File: config.mk
export PLATFORM = ihp-sg13g2
export DESIGN_NAME = data_sync
export DESIGN_NICKNAME = d
export VERILOG_FILES = /design/src/rtl/data_sync_pkg.sv /design/src/rtl/data_sync_bit_sync.sv /design/src/rtl/data_sync.sv
export SDC_FILE = /design/constraint.sdc
export NUM_CORES = 1
export LEC_CHECK = 0
export BUFFER_PORTS_ARGS = -buffer_cell sg13g2_buf_4
export CORE_AREA = 30 30 93 96
export DETAILED_ROUTE_END_ITERATION = 8
export DIE_AREA = 0 0 123 126
export GPL_TIMING_DRIVEN = 0
export PLACE_DENSITY = 0.73
export SYNTH_ARGS = -nofsm -noshare
export SYNTH_HDL_FRONTEND = slang
export SYNTH_HIERARCHICAL = 1
export SYNTH_SLANG_ARGS = --single-unit
File: constraint.sdc
create_clock -name CLK -period 1 [get_ports CLK]
set_input_delay 0.1 -clock CLK [delete_from_list [all_inputs] [get_ports CLK]]
set_output_delay 0.1 -clock CLK [all_outputs]
set_load 0.1 [all_outputs]
File: src/rtl/data_sync_pkg.sv
// Shared types and default sizing for the data_sync CDC receiver.
package data_sync_pkg;

  // Receiver control states; StVerify is only reachable when the stability check is built in.
  typedef enum logic [0:0] {
    StIdle   = 1'b0,
    StVerify = 1'b1
  } ds_state_e;

  localparam int unsigned DS_NUM_STAGES = 2;
  localparam int unsigned DS_BUS_WIDTH  = 8;
  localparam int unsigned DS_CNT_WIDTH  = 8;

endpackage

File: src/rtl/data_sync_bit_sync.sv
// bit_sync: NUM_STAGES-deep single-bit synchroniser with asynchronous active-low reset.
module bit_sync #(
  parameter int unsigned NUM_STAGES = 2
) (
  input  logic clk_i,
  input  logic rst_ni,
  input  logic d_i,
  output logic q_o
);

  logic [NUM_STAGES-1:0] sync_q, sync_d;

  // Shift the foreign-domain level one stage deeper each clock.
  always_comb begin
    sync_d = {sync_q[NUM_STAGES-2:0], d_i};
  end

  // Synchroniser flops.
  always_ff @(posedge clk_i or negedge rst_ni) begin
    if (!rst_ni) begin
      sync_q <= '0;
    end else begin
      sync_q <= sync_d;
    end
  end

  assign q_o = sync_q[NUM_STAGES-1];

endmodule

File: src/rtl/data_sync.sv
// data_sync: multi-bit CDC receiver. BUS_EN is synchronised, its rising edge captures
// UNSYNC_BUS into SYNC_BUS with a one-cycle ENABLE_PULSE and bumps XFER_CNT.
// Optional feature macro DATA_SYNC_STABLE_CHECK_EN adds a verify cycle that re-samples the
// bus and flags BUS_ERR instead of delivering the word when it changed.
module data_sync
  import data_sync_pkg::*;
#(
  parameter int unsigned NUM_STAGES = DS_NUM_STAGES,
  parameter int unsigned BUS_WIDTH  = DS_BUS_WIDTH,
  parameter int unsigned CNT_WIDTH  = DS_CNT_WIDTH
) (
  input  logic                 CLK,
  input  logic                 RST,
  input  logic [BUS_WIDTH-1:0] UNSYNC_BUS,
  input  logic                 BUS_EN,
  output logic [BUS_WIDTH-1:0] SYNC_BUS,
  output logic                 ENABLE_PULSE,
  output logic                 BUS_ERR,
  output logic [CNT_WIDTH-1:0] XFER_CNT
);

  logic                  en_s;
  logic                  en_d_q, en_d_d;
  logic                  armed_q, armed_d;
  logic [NUM_STAGES-1:0] fill_q, fill_d;
  logic                  edge_det;
  logic [BUS_WIDTH-1:0]  sync_bus_q, sync_bus_d;
  logic                  pulse_q, pulse_d;
  logic [CNT_WIDTH-1:0]  cnt_q, cnt_d;

  bit_sync #(
    .NUM_STAGES(NUM_STAGES)
  ) u_en_sync (
    .clk_i (CLK),
    .rst_ni(RST),
    .d_i   (BUS_EN),
    .q_o   (en_s)
  );

  // Arming: the chain's reset zeros are not real samples, so only arm once en_s is known to
  // reflect BUS_EN (fill chain full) and shows it low. An enable already high at reset
  // release therefore never counts as a rising edge.
  always_comb begin
    en_d_d   = en_s;
    fill_d   = {fill_q[NUM_STAGES-2:0], 1'b1};
    armed_d  = armed_q | (fill_q[NUM_STAGES-1] & ~en_s);
    edge_det = en_s & ~en_d_q & armed_q;
  end

  // Edge-detect and arming state.
  always_ff @(posedge CLK or negedge RST) begin
    if (!RST) begin
      en_d_q  <= 1'b0;
      armed_q <= 1'b0;
      fill_q  <= '0;
    end else begin
      en_d_q  <= en_d_d;
      armed_q <= armed_d;
      fill_q  <= fill_d;
    end
  end

`ifdef DATA_SYNC_STABLE_CHECK_EN
  ds_state_e            state_q, state_d;
  logic [BUS_WIDTH-1:0] cap_q, cap_d;
  logic                 err_q, err_d;

  // Capture on the edge, then deliver next cycle only if the bus still matches the shadow copy.
  always_comb begin
    state_d    = state_q;
    cap_d      = cap_q;
    err_d      = 1'b0;
    sync_bus_d = sync_bus_q;
    pulse_d    = 1'b0;
    cnt_d      = cnt_q;
    case (state_q)
      StIdle: begin
        if (edge_det) begin
          cap_d   = UNSYNC_BUS;
          state_d = StVerify;
        end
      end
      StVerify: begin
        // An edge seen here can only come from a source breaking its timing contract; drop it.
        state_d = StIdle;
        if (UNSYNC_BUS == cap_q) begin
          sync_bus_d = cap_q;
          pulse_d    = 1'b1;
          cnt_d      = cnt_q + CNT_WIDTH'(1);
        end else begin
          err_d = 1'b1;
        end
      end
      default: state_d = StIdle;
    endcase
  end

  // Verify-path state.
  always_ff @(posedge CLK or negedge RST) begin
    if (!RST) begin
      state_q <= StIdle;
      cap_q   <= '0;
      err_q   <= 1'b0;
    end else begin
      state_q <= state_d;
      cap_q   <= cap_d;
      err_q   <= err_d;
    end
  end

  assign BUS_ERR = err_q;
`else
  // Single-state datapath: the synchronised edge delivers the word directly.
  always_comb begin
    sync_bus_d = sync_bus_q;
    pulse_d    = 1'b0;
    cnt_d      = cnt_q;
    if (edge_det) begin
      sync_bus_d = UNSYNC_BUS;
      pulse_d    = 1'b1;
      cnt_d      = cnt_q + CNT_WIDTH'(1);
    end
  end

  assign BUS_ERR = 1'b0;
`endif

  // Output registers.
  always_ff @(posedge CLK or negedge RST) begin
    if (!RST) begin
      sync_bus_q <= '0;
      pulse_q    <= 1'b0;
      cnt_q      <= '0;
    end else begin
      sync_bus_q <= sync_bus_d;
      pulse_q    <= pulse_d;
      cnt_q      <= cnt_d;
    end
  end

  assign SYNC_BUS     = sync_bus_q;
  assign ENABLE_PULSE = pulse_q;
  assign XFER_CNT     = cnt_q;

endmodule
==> run_results.csv, run 1 <==
group,metric,value,unit
status,outcome,"completed",
floorplan,core,4010,sq um
floorplan,fp.dieW,123,microns
detailed_routing,drt_first_pass_iters,2,
cts,clock-sinks,23,
detailed_routing,drtAntennaViolNets,0,
place,placed_cell_area,2016,sq um
cts,numCtsBuffers,5,
sta,setup_viol,0,
synth,yosysSeqAreaShare,0.7113,
min_path,hold_class,"input pin to asynchronous set/reset pin",
sta,timing.final.crit_share,0.8974,
detailed_routing,drtIter0Drc,16,
critical_path,path_max_fanout,8,
cells_and_area,nNetsFinal,112,
synth,syn_area,1584,sq um
detailed_routing,wl_metal3,1540,microns
global_routing,antenna_found_initial,0,
cts,h-tree-depth,2,
synth,syn_nets,73,
floorplan,initial_core_util,0.3950,
critical_path,start_kind,"flop",
cells_and_area,stdcell_count,102,
floorplan,taps,0,
cts,cts_buffer_depth,2,
cells_and_area,multiInputGateArea,373.8,sq um
critical_path,r2r_setup_slack,0.10,ns
synth,synth_most_common_cell,"dfrbpq_1",
global_routing,grt_usage,0.02680,
synth,synth_ff_type,"dfrbpq_1",
detailed_routing,wl_metal2,1303,microns
detailed_routing,routed_via_density,4.922,
sta,skew,0.003657,ns
sta,worst_pin_slew,0.2161,ns
power_and_ir_drop,p_leak,0.1353,uW
critical_path,rr_startpoint,"u_en_sync/sync_q[1]",
sta,fmax,1114,MHz
detailed_routing,drc,0,
place,globalplace.congestion,0.5281,
cells_and_area,fin_area,2099,sq um
sta,finalWorstSetupSlack,0.1026,ns
floorplan,die_area,15500,sq um
synth,synth_seq_cells,23,
cts,cts_tree,"done",
synth,ys.warnings.count,4,
detailed_routing,vias,502,
floorplan,io_pins,29,
global_routing,grt_max_degree,9,
place,io_buffers,27,
floorplan,rows,17,
critical_path,r2r-end,"SYNC_BUS[6]",
cells_and_area,num_antenna_cells,0,
critical_path,crit_type,"flop to flop",
cells_and_area,area_growth,32.53,%
critical_path,end_kind,"flop",
cts,cts_root_buf,"buf_2",
sta,relSlewSlack,0.9138,
sta,rsz0062_at_grt,"false",
global_routing,overflow,0,
critical_path,reg2reg_depth,5,
power_and_ir_drop,ir_drop,7.051,mV
global_routing,grt_pass1_wl,4248,microns
critical_path,worstPathRequired,1.08,ns
sta,final.min_clock_period,0.8974,ns
run,maxCapViolCount,0,
synth,ys_types,16,
detailed_routing,dr_wl_metal4,0,microns
floorplan,fp.dieH,126,microns
place,dp_hpwl,2335,microns
sta,drv_slew,0,
detailed_routing,post_drt_wl_per_cell,27.87,microns
synth,synthTopCellsByCount,"dfrbpq_1, mux2_1, inv_1",
synth,synthTopCellsByArea,"dfrbpq_1, mux2_1, xnor2_1",
sta,hold_viol,0,
synth,syn_inst,62,
power_and_ir_drop,power.density,1330,nW/um^2
critical_path,cp.arrival,0.98,ns
cells_and_area,fill_cells,217,
synth,avgSynthCellArea,25.55,sq um
sta,drv_fanout,0,
global_routing,grt_pass1_vias,568,
power_and_ir_drop,power,2792,uW
synth,synth_area_leader_cell,"dfrbpq_1",
detailed_routing,routed_wl,2843,microns
cells_and_area,layout-drive-gt1-share,0.4020,
cts,clk_latency,0.19,ns
synth,synth_top_area_share,0.7113,
cts,clkTransAtPathRegs,0.06,ns
cells_and_area,register_area,1138,sq um
place,dpl.cell_count,93,
place,place_ws,-0.07621,ns
## layout by cell type (no fill, tap or decap), types with 2 or more instances in the layout
cell type,instances
dfrbpq_2,6
xnor2_1,4
xor2_1,4
nor4_1,2
nand2_1,2
nor3_1,3
mux2_1,8
inv_1,7
dfrbpq_1,17
nor2_1,2
buf_4,29
buf_1,6
buf_2,6
## routing by layer
metal,global-route usage,share of wire,up-vias
Metal1,-,-,291
Metal2,0.05497,0.46,211
Metal3,0.05223,0.54,0
Metal4,0,0,0
Metal5,0,0,-
## stage by stage
step                hold slack, ns  TNS (ns)  utilization
finish                     0.08014         0       0.5235
global route               0.04912         0       0.5235
CTS                        0.06801         0       0.5235
detailed placement          0.1842   -0.6058       0.5027
global placement            0.1860         0       0.4955
floorplan                   0.1322         0            -
## worst max-delay path, cell delays in order, from the launching register on
cell and delay, ns:
dfrbpq_1 0.20, nand3b_1 0.05, buf_4 0.11, buf_4 0.10, buf_2 0.14, mux2_1 0.18
## cell type report
type,instances,area share
multi-input cells,28,0.1780
repair buffers,32,0.2092
tie cells,2,0.006914
inverters,6,0.01556
clock inverters,1,0.002593
flip-flops and latches,23,0.5419
plain buffers,3,0.01729
clock buffers,7,0.02852
## logic make-up after synthesis
group                  after synthesis  share of synthesized area
XOR/XNOR                             8                    0.07331
buffers and inverters                9                    0.04353
AO/OA/AOI/OAI                        1                   0.008018
AND/OR/NAND/NOR                     11                    0.06300
flip-flops                          23                     0.7113
multiplexers                         8                    0.09164
other                                2                   0.009164
## sequential cells by signal, indices dropped and copies added (netlist names)
register,flops
en_d_q,1
ENABLE_PULSE,1
SYNC_BUS,8
armed_q,1
fill_q,2
u_en_sync/sync_q,2
XFER_CNT,8
## where the power goes
group | switching, uW | total (uW) | internal, uW
Clock | 183 | 308 | 125
Combinational | 678 | 942 | 264
Sequential | 83.9 | 1540 | 1460
## worst max path at each step
stage                        startpoint           to  slack (ns)  depth (start not counted)
finish              u_en_sync/sync_q[1]  SYNC_BUS[6]        0.10                          5
global placement    u_en_sync/sync_q[1]  XFER_CNT[7]        0.18                          4
floorplan                   XFER_CNT[0]  XFER_CNT[7]        0.03                          3
global route        u_en_sync/sync_q[1]  SYNC_BUS[6]        0.02                          5
CTS                 u_en_sync/sync_q[1]  SYNC_BUS[6]        0.08                          5
detailed placement                  RST  SYNC_BUS[1]       -0.08                          4
## what timing repair did
action | CTS | global route
gates resized for setup | 1 | 0
endpoints found under the setup margin | 6 | 0
endpoints found under the hold margin | 1 | 0
hold buffers | 1 | 0
setup buffers | 0 | 0
No activity file was read; power rests on OpenSTA's default activity.
==> run 2: changes to the inputs <==
- BUFFER_PORTS_ARGS: -buffer_cell sg13g2_buf_4 -> -buffer_cell sg13g2_buf_2
==> run 2 against run 1 <==
Net effect:
- count of clock-buffer cells in the layout down 1
- cell count is 0.98% lower
- sequential power barely moved
- sequential share of layout area grew 4.3 points
- largest power group unchanged
==> run_results.csv, run 2 (synthesis gave the netlist of run 1 again) <==
group,metric,value,unit
critical_path,path_max_fanout,8,
place,globalplace.congestion,0.5413,
detailed_routing,vias,512,
global_routing,grt_pass1_vias,601,
global_routing,metal3_usage,0.05110,
critical_path,crit_type,"flop to flop",
power_and_ir_drop,p_clk_frac,0.111,
detailed_routing,wl_metal2,1297,microns
place,placed_cell_area,1869,sq um
global_routing,metal4_usage,0,
cts,numCtsBuffers,5,
sta,fmax,1104,MHz
global_routing,busiest_layer,"Metal2",
global_routing,grt_pass1_wl,4197,microns
sta,worst_pin_slew,0.2217,ns
status,outcome,"completed",
cts,cts_buffer_depth,2,
power_and_ir_drop,switchingPower,947.8,uW
sta,skew,0.003792,ns
cts,clock-sinks,23,
sta,drv_fanout,0,
run,maxCapViolCount,0,
power_and_ir_drop,p_leak,0.1396,uW
detailed_routing,drtAntennaViolNets,0,
floorplan,initial_core_util,0.3950,
floorplan,fp.dieH,126,microns
floorplan,rows,17,
global_routing,grt_max_degree,9,
power_and_ir_drop,intPower,1754,uW
sta,drv_slew,0,
global_routing,use_metal2,0.05438,
min_path,hold_class,"input pin to asynchronous set/reset pin",
detailed_routing,drc,0,
cells_and_area,layout-drive-gt1-share,0.4059,
floorplan,core,4010,sq um
detailed_routing,drtIter0Drc,21,
cells_and_area,area_growth,22.80,%
sta,relSlewSlack,0.9116,
detailed_routing,routed_wl,2838,microns
critical_path,worstPathRequired,1.09,ns
sta,tns,0,ns
cts,cts_tree,"done",
sta,rsz0062_at_grt,"false",
power_and_ir_drop,power_frac_seq,0.568,
power_and_ir_drop,ir_drop,9.974,mV
critical_path,rr_startpoint,"en_d_q",
critical_path,r2r-end,"SYNC_BUS[6]",
sta,final.min_clock_period,0.9056,ns
critical_path,start_kind,"flop",
sta,setup_viol,0,
sta,hold_viol,0,
detailed_routing,wl_metal3,1519,microns
detailed_routing,drt_first_pass_iters,3,
floorplan,io_pins,29,
detailed_routing,routed_via_density,5.069,
cells_and_area,fill_cells,230,
cells_and_area,layout_common_cells,"buf_2, dfrbpq_1, mux2_1",
detailed_routing,post_drt_wl_per_cell,28.10,microns
power_and_ir_drop,switching_share,0.3507,
sta,timing.final.crit_share,0.9056,
critical_path,end_kind,"flop",
floorplan,taps,0,
critical_path,reg2reg_depth,5,
place,dp_hpwl,2296,microns
cts,cts_root_buf,"buf_2",
cts,h-tree-depth,2,
cells_and_area,nNetsFinal,112,
detailed_routing,dr_wl_metal4,21,microns
cts,clkTransAtPathRegs,0.07,ns
cts,clk_latency,0.20,ns
cells_and_area,num_antenna_cells,0,
critical_path,r2r_setup_slack,0.09,ns
place,io_buffers,27,
global_routing,overflow,0,
floorplan,die_area,15500,sq um
global_routing,grt_usage,0.02635,
cells_and_area,final_common_cell,"buf_2",
power_and_ir_drop,power.density,1389,nW/um^2
floorplan,fp.dieW,123,microns
critical_path,cp.arrival,0.99,ns
cells_and_area,fin_area,1945,sq um
critical_path,crit_start,"en_d_q",
power_and_ir_drop,combPwrFrac,0.321,
global_routing,antenna_found_initial,0,
cts,postCtsSetupBuffers,0,
-- run 2: cell types whose count changed in the layout (fill, tap and decap cells not counted) --
cell   delta
buf_2    +27
buf_1     -1
buf_4    -27
-- run 2: cell type report --
cell class | count | area, sq um | area share
buffer | 3 | 36.29 | 0.01866
clock buffer | 6 | 52.62 | 0.02705
clock inverter | 1 | 5.443 | 0.002799
inverter | 6 | 32.66 | 0.01679
multi-input combinational | 28 | 373.8 | 0.1922
sequential | 23 | 1138 | 0.5849
tie | 2 | 14.52 | 0.007463
timing repair buffer | 32 | 292.1 | 0.1502
-- run 2: worst max-delay path by stage --
stage | slack (ns) | to | depth (start not counted)
detailed placement | -0.05 | ENABLE_PULSE | 4
floorplan | 0.03 | XFER_CNT[7] | 3
global placement | 0.18 | XFER_CNT[7] | 4
global route | 0.03 | SYNC_BUS[5] | 5
finish | 0.09 | SYNC_BUS[6] | 5
CTS | 0.08 | SYNC_BUS[5] | 5
-- run 2: routing by layer --
layer | part of all wire | vias to the layer above
Metal1 | - | 291
Metal2 | 0.46 | 217
Metal3 | 0.54 | 4
Metal4 | 0.0074 | 0
Metal5 | 0 | -
-- run 2: per-stage QoR --
stage | utilization | hold slack [ns] | worst slack (ns) | power, uW | instances
after floorplan | - | 0.1322 | 0.02679 | 2229 | 62
after global placement | 0.4588 | 0.1862 | 0.1807 | 2412 | 89
after detailed placement | 0.4661 | 0.1880 | -0.05389 | 2428 | 93
after CTS | 0.4851 | 0.06288 | 0.08405 | 2723 | 101
after global routing | 0.4851 | 0.04904 | 0.03408 | 2785 | 101
final | 0.4851 | 0.06946 | 0.09439 | 2702 | 101
-- run 2: critical path, stage by stage (launching register included) --
cell      delay [ns]
dfrbpq_1        0.18
nand3b_1        0.07
buf_4           0.11
buf_4           0.10
buf_2           0.15
mux2_1          0.19
-- run 2: what timing repair did --
item / CTS / global route
hold endpoints to repair: 1 / 0
endpoints found under the setup margin: 3 / 0
hold buffers: 1 / 0
gates resized for setup: 1 / 0
-- run 2: power by group through the flow --
| stage | sequential [uW] | clock [uW] | combinational (uW) |
|---|---|---|---|
| after detailed placement | 1550 | 0 | 873 |
| after global placement | 1550 | 0 | 861 |
| after CTS | 1540 | 312 | 873 |
| after floorplan | 2090 | 0 | 141 |
| after global routing | 1550 | 341 | 897 |
| final | 1540 | 301 | 866 |
==> run 3: changes to the inputs <==
- SETUP_SLACK_MARGIN: default -> 0.3
==> run 3 against run 2 <==
Net effect:
- die area unchanged
- critical path depth unchanged
- critical path type unchanged
- cell count increased by 11%
- global-route usage increased by 0.19 points
- design area increased by 30%
- highest routed layer unchanged
- worst hold slack improved by 0.016 ns
- sequential cell count unchanged
- critical endpoint is now SYNC_BUS[3]
- register-to-register slack improved by 0.08 ns
- via count increased by 7.6%
- non-clock buffer count increased by 11
- sequential share of layout area decreased by 13 points
==> run_results.csv, run 3 (synthesis gave the netlist of run 1 again) <==
group,metric,value,unit
floorplan,taps,0,
floorplan,initial_core_util,0.3950,
power_and_ir_drop,p_leak,0.1206,uW
cells_and_area,fill_cells,189,
status,outcome,"completed",
sta,finalWorstSetupSlack,0.1774,ns
critical_path,r2r_setup_slack,0.18,ns
cells_and_area,fin_util,0.6294,
sta,worst_pin_slew,0.2134,ns
sta,tns,0,ns
global_routing,metal3_usage,0.04885,
cts,clkTransAtPathRegs,0.07,ns
power_and_ir_drop,power.density,1295,nW/um^2
critical_path,r2r-end,"SYNC_BUS[3]",
cts,cts_tree,"done",
sta,setup_viol,0,
sta,skew,0.005769,ns
detailed_routing,drtAntennaViolNets,0,
sta,drv_fanout,0,
cts,cts_buffer_depth,2,
critical_path,cp.arrival,0.90,ns
floorplan,core,4010,sq um
critical_path,reg2reg_depth,5,
global_routing,grt_usage,0.02822,
critical_path,worstPathRequired,1.08,ns
cells_and_area,layout_common_cells,"buf_8, dfrbpq_2, buf_2",
place,io_buffers,27,
sta,fmax,1216,MHz
critical_path,rr_startpoint,"armed_q",
power_and_ir_drop,switchingPower,1039,uW
detailed_routing,drtIter0Drc,15,
critical_path,endpoint,"SYNC_BUS[3]",
power_and_ir_drop,ir_drop,6.381,mV
global_routing,metal4_usage,0,
sta,final.min_clock_period,0.8226,ns
power_and_ir_drop,p_clk_frac,0.090,
sta,drv_slew,0,
critical_path,path_max_fanout,8,
cts,clock-sinks,23,
power_and_ir_drop,intPower,2230,uW
detailed_routing,drc,0,
sta,rsz0062_at_grt,"true",
global_routing,use_metal2,0.06603,
power_and_ir_drop,combPwrFrac,0.431,
critical_path,crit_type,"flop to flop",
global_routing,grt_max_degree,9,
global_routing,grt_pass1_wl,4435,microns
detailed_routing,post_drt_wl_per_cell,28.55,microns
floorplan,fp.dieW,123,microns
floorplan,rows,17,
min_path,hold_class,"input pin to asynchronous set/reset pin",
floorplan,die_area,15500,sq um
critical_path,crit_start,"armed_q",
detailed_routing,vias,551,
floorplan,fp.dieH,126,microns
cells_and_area,layout-drive-gt1-share,0.5804,
power_and_ir_drop,power_frac_seq,0.478,
place,place_ws,0.02725,ns
sta,timing.final.crit_share,0.8226,
run,maxCapViolCount,0,
global_routing,overflow,0,
place,dp_hpwl,2216,microns
sta,hold_viol,0,
critical_path,max_stage_delay,0.20,ns
cells_and_area,num_antenna_cells,0,
critical_path,path_cells,"nand3b_1 -> buf_4 -> buf_8 -> buf_16 -> mux2_1",
critical_path,crit_slowest_cell,"dfrbpq_1",
sta,relSlewSlack,0.9149,
cells_and_area,multiInputGateArea,406.4,sq um
sta,whs,0.08500,ns
global_routing,antenna_found_initial,0,
place,globalplace.congestion,0.5382,
global_routing,grt_pass1_vias,605,
global_routing,busiest_layer,"Metal2",
cells_and_area,register_area,1158,sq um
cts,numCtsBuffers,5,
cells_and_area,area_growth,59.34,%
detailed_routing,drt_first_pass_iters,4,
power_and_ir_drop,switching_share,0.3179,
detailed_routing,routed_via_density,4.920,
critical_path,end_kind,"flop",
cts,h-tree-depth,2,
detailed_routing,routed_wl,3198,microns
cts,clk_latency,0.19,ns
cells_and_area,nNetsFinal,123,
cells_and_area,final_common_cell,"buf_8",
floorplan,io_pins,29,
critical_path,start_kind,"flop",
cts,cts_root_buf,"buf_2",
==> run 3: metrics by stage <==
step | std cells | power, uW | area, sq um
floorplan | 62 | 2250 | 1620
CTS | 108 | 2880 | 2226
global placement | 89 | 2432 | 1865
detailed placement | 93 | 2444 | 1894
finish | 112 | 3269 | 2524
global route | 112 | 3371 | 2524
==> run 3: metal layers <==
layer	vias up	routed length, microns
Metal5	-	0
Metal1	315	-
Metal3	4	1467
Metal4	0	10
Metal2	232	1720
==> run 3: cell type report <==
type,instances,area share
plain buffers,3,0.01797
repair buffers,43,0.3178
clock inverters,1,0.002157
inverters,6,0.01582
tie cells,2,0.005751
flip-flops and latches,23,0.4587
multi-input cells,28,0.1610
clock buffers,6,0.02085
==> run 3: worst min-delay path by stage <==
| stage | start | to | slack [ns] |
|---|---|---|---|
| 2_1_floorplan | BUS_EN | u_en_sync/sync_q[0] | 0.13 |
| 3_3_place_gp | fill_q[0] | fill_q[1] | 0.19 |
| 3_5_place_dp | u_en_sync/sync_q[0] | u_en_sync/sync_q[1] | 0.18 |
| 4_1_cts | RST | en_d_q | 0.07 |
| 5_1_grt | RST | en_d_q | 0.06 |
| 6_report | RST | en_d_q | 0.08 |
==> run 3: worst max-delay path: cells and delay by family, from the launching register on <==
kind                   cells  cell delay (ns)
buffers and inverters      3             0.29
and+or+nand+nor            1             0.10
DFF                        1             0.20
muxes                      1             0.13
==> run 3: power by group through the flow <==
stage	clock [uW]	combinational, uW	sequential [uW]
after global placement	0	865	1570
after CTS	305	1030	1540
final	295	1410	1560
after global routing	336	1460	1580
after floorplan	0	144	2110
after detailed placement	0	874	1570
==> run 3: repair_timing <==
item | 4_1_cts | 5_1_grt
hold buffers | 1 | 0
setup buffers | 7 | 4
endpoints found under the setup margin | 34 | 34
pin swaps | 2 | 4
endpoints found under the hold margin | 1 | 0
gates resized for setup | 28 | 33
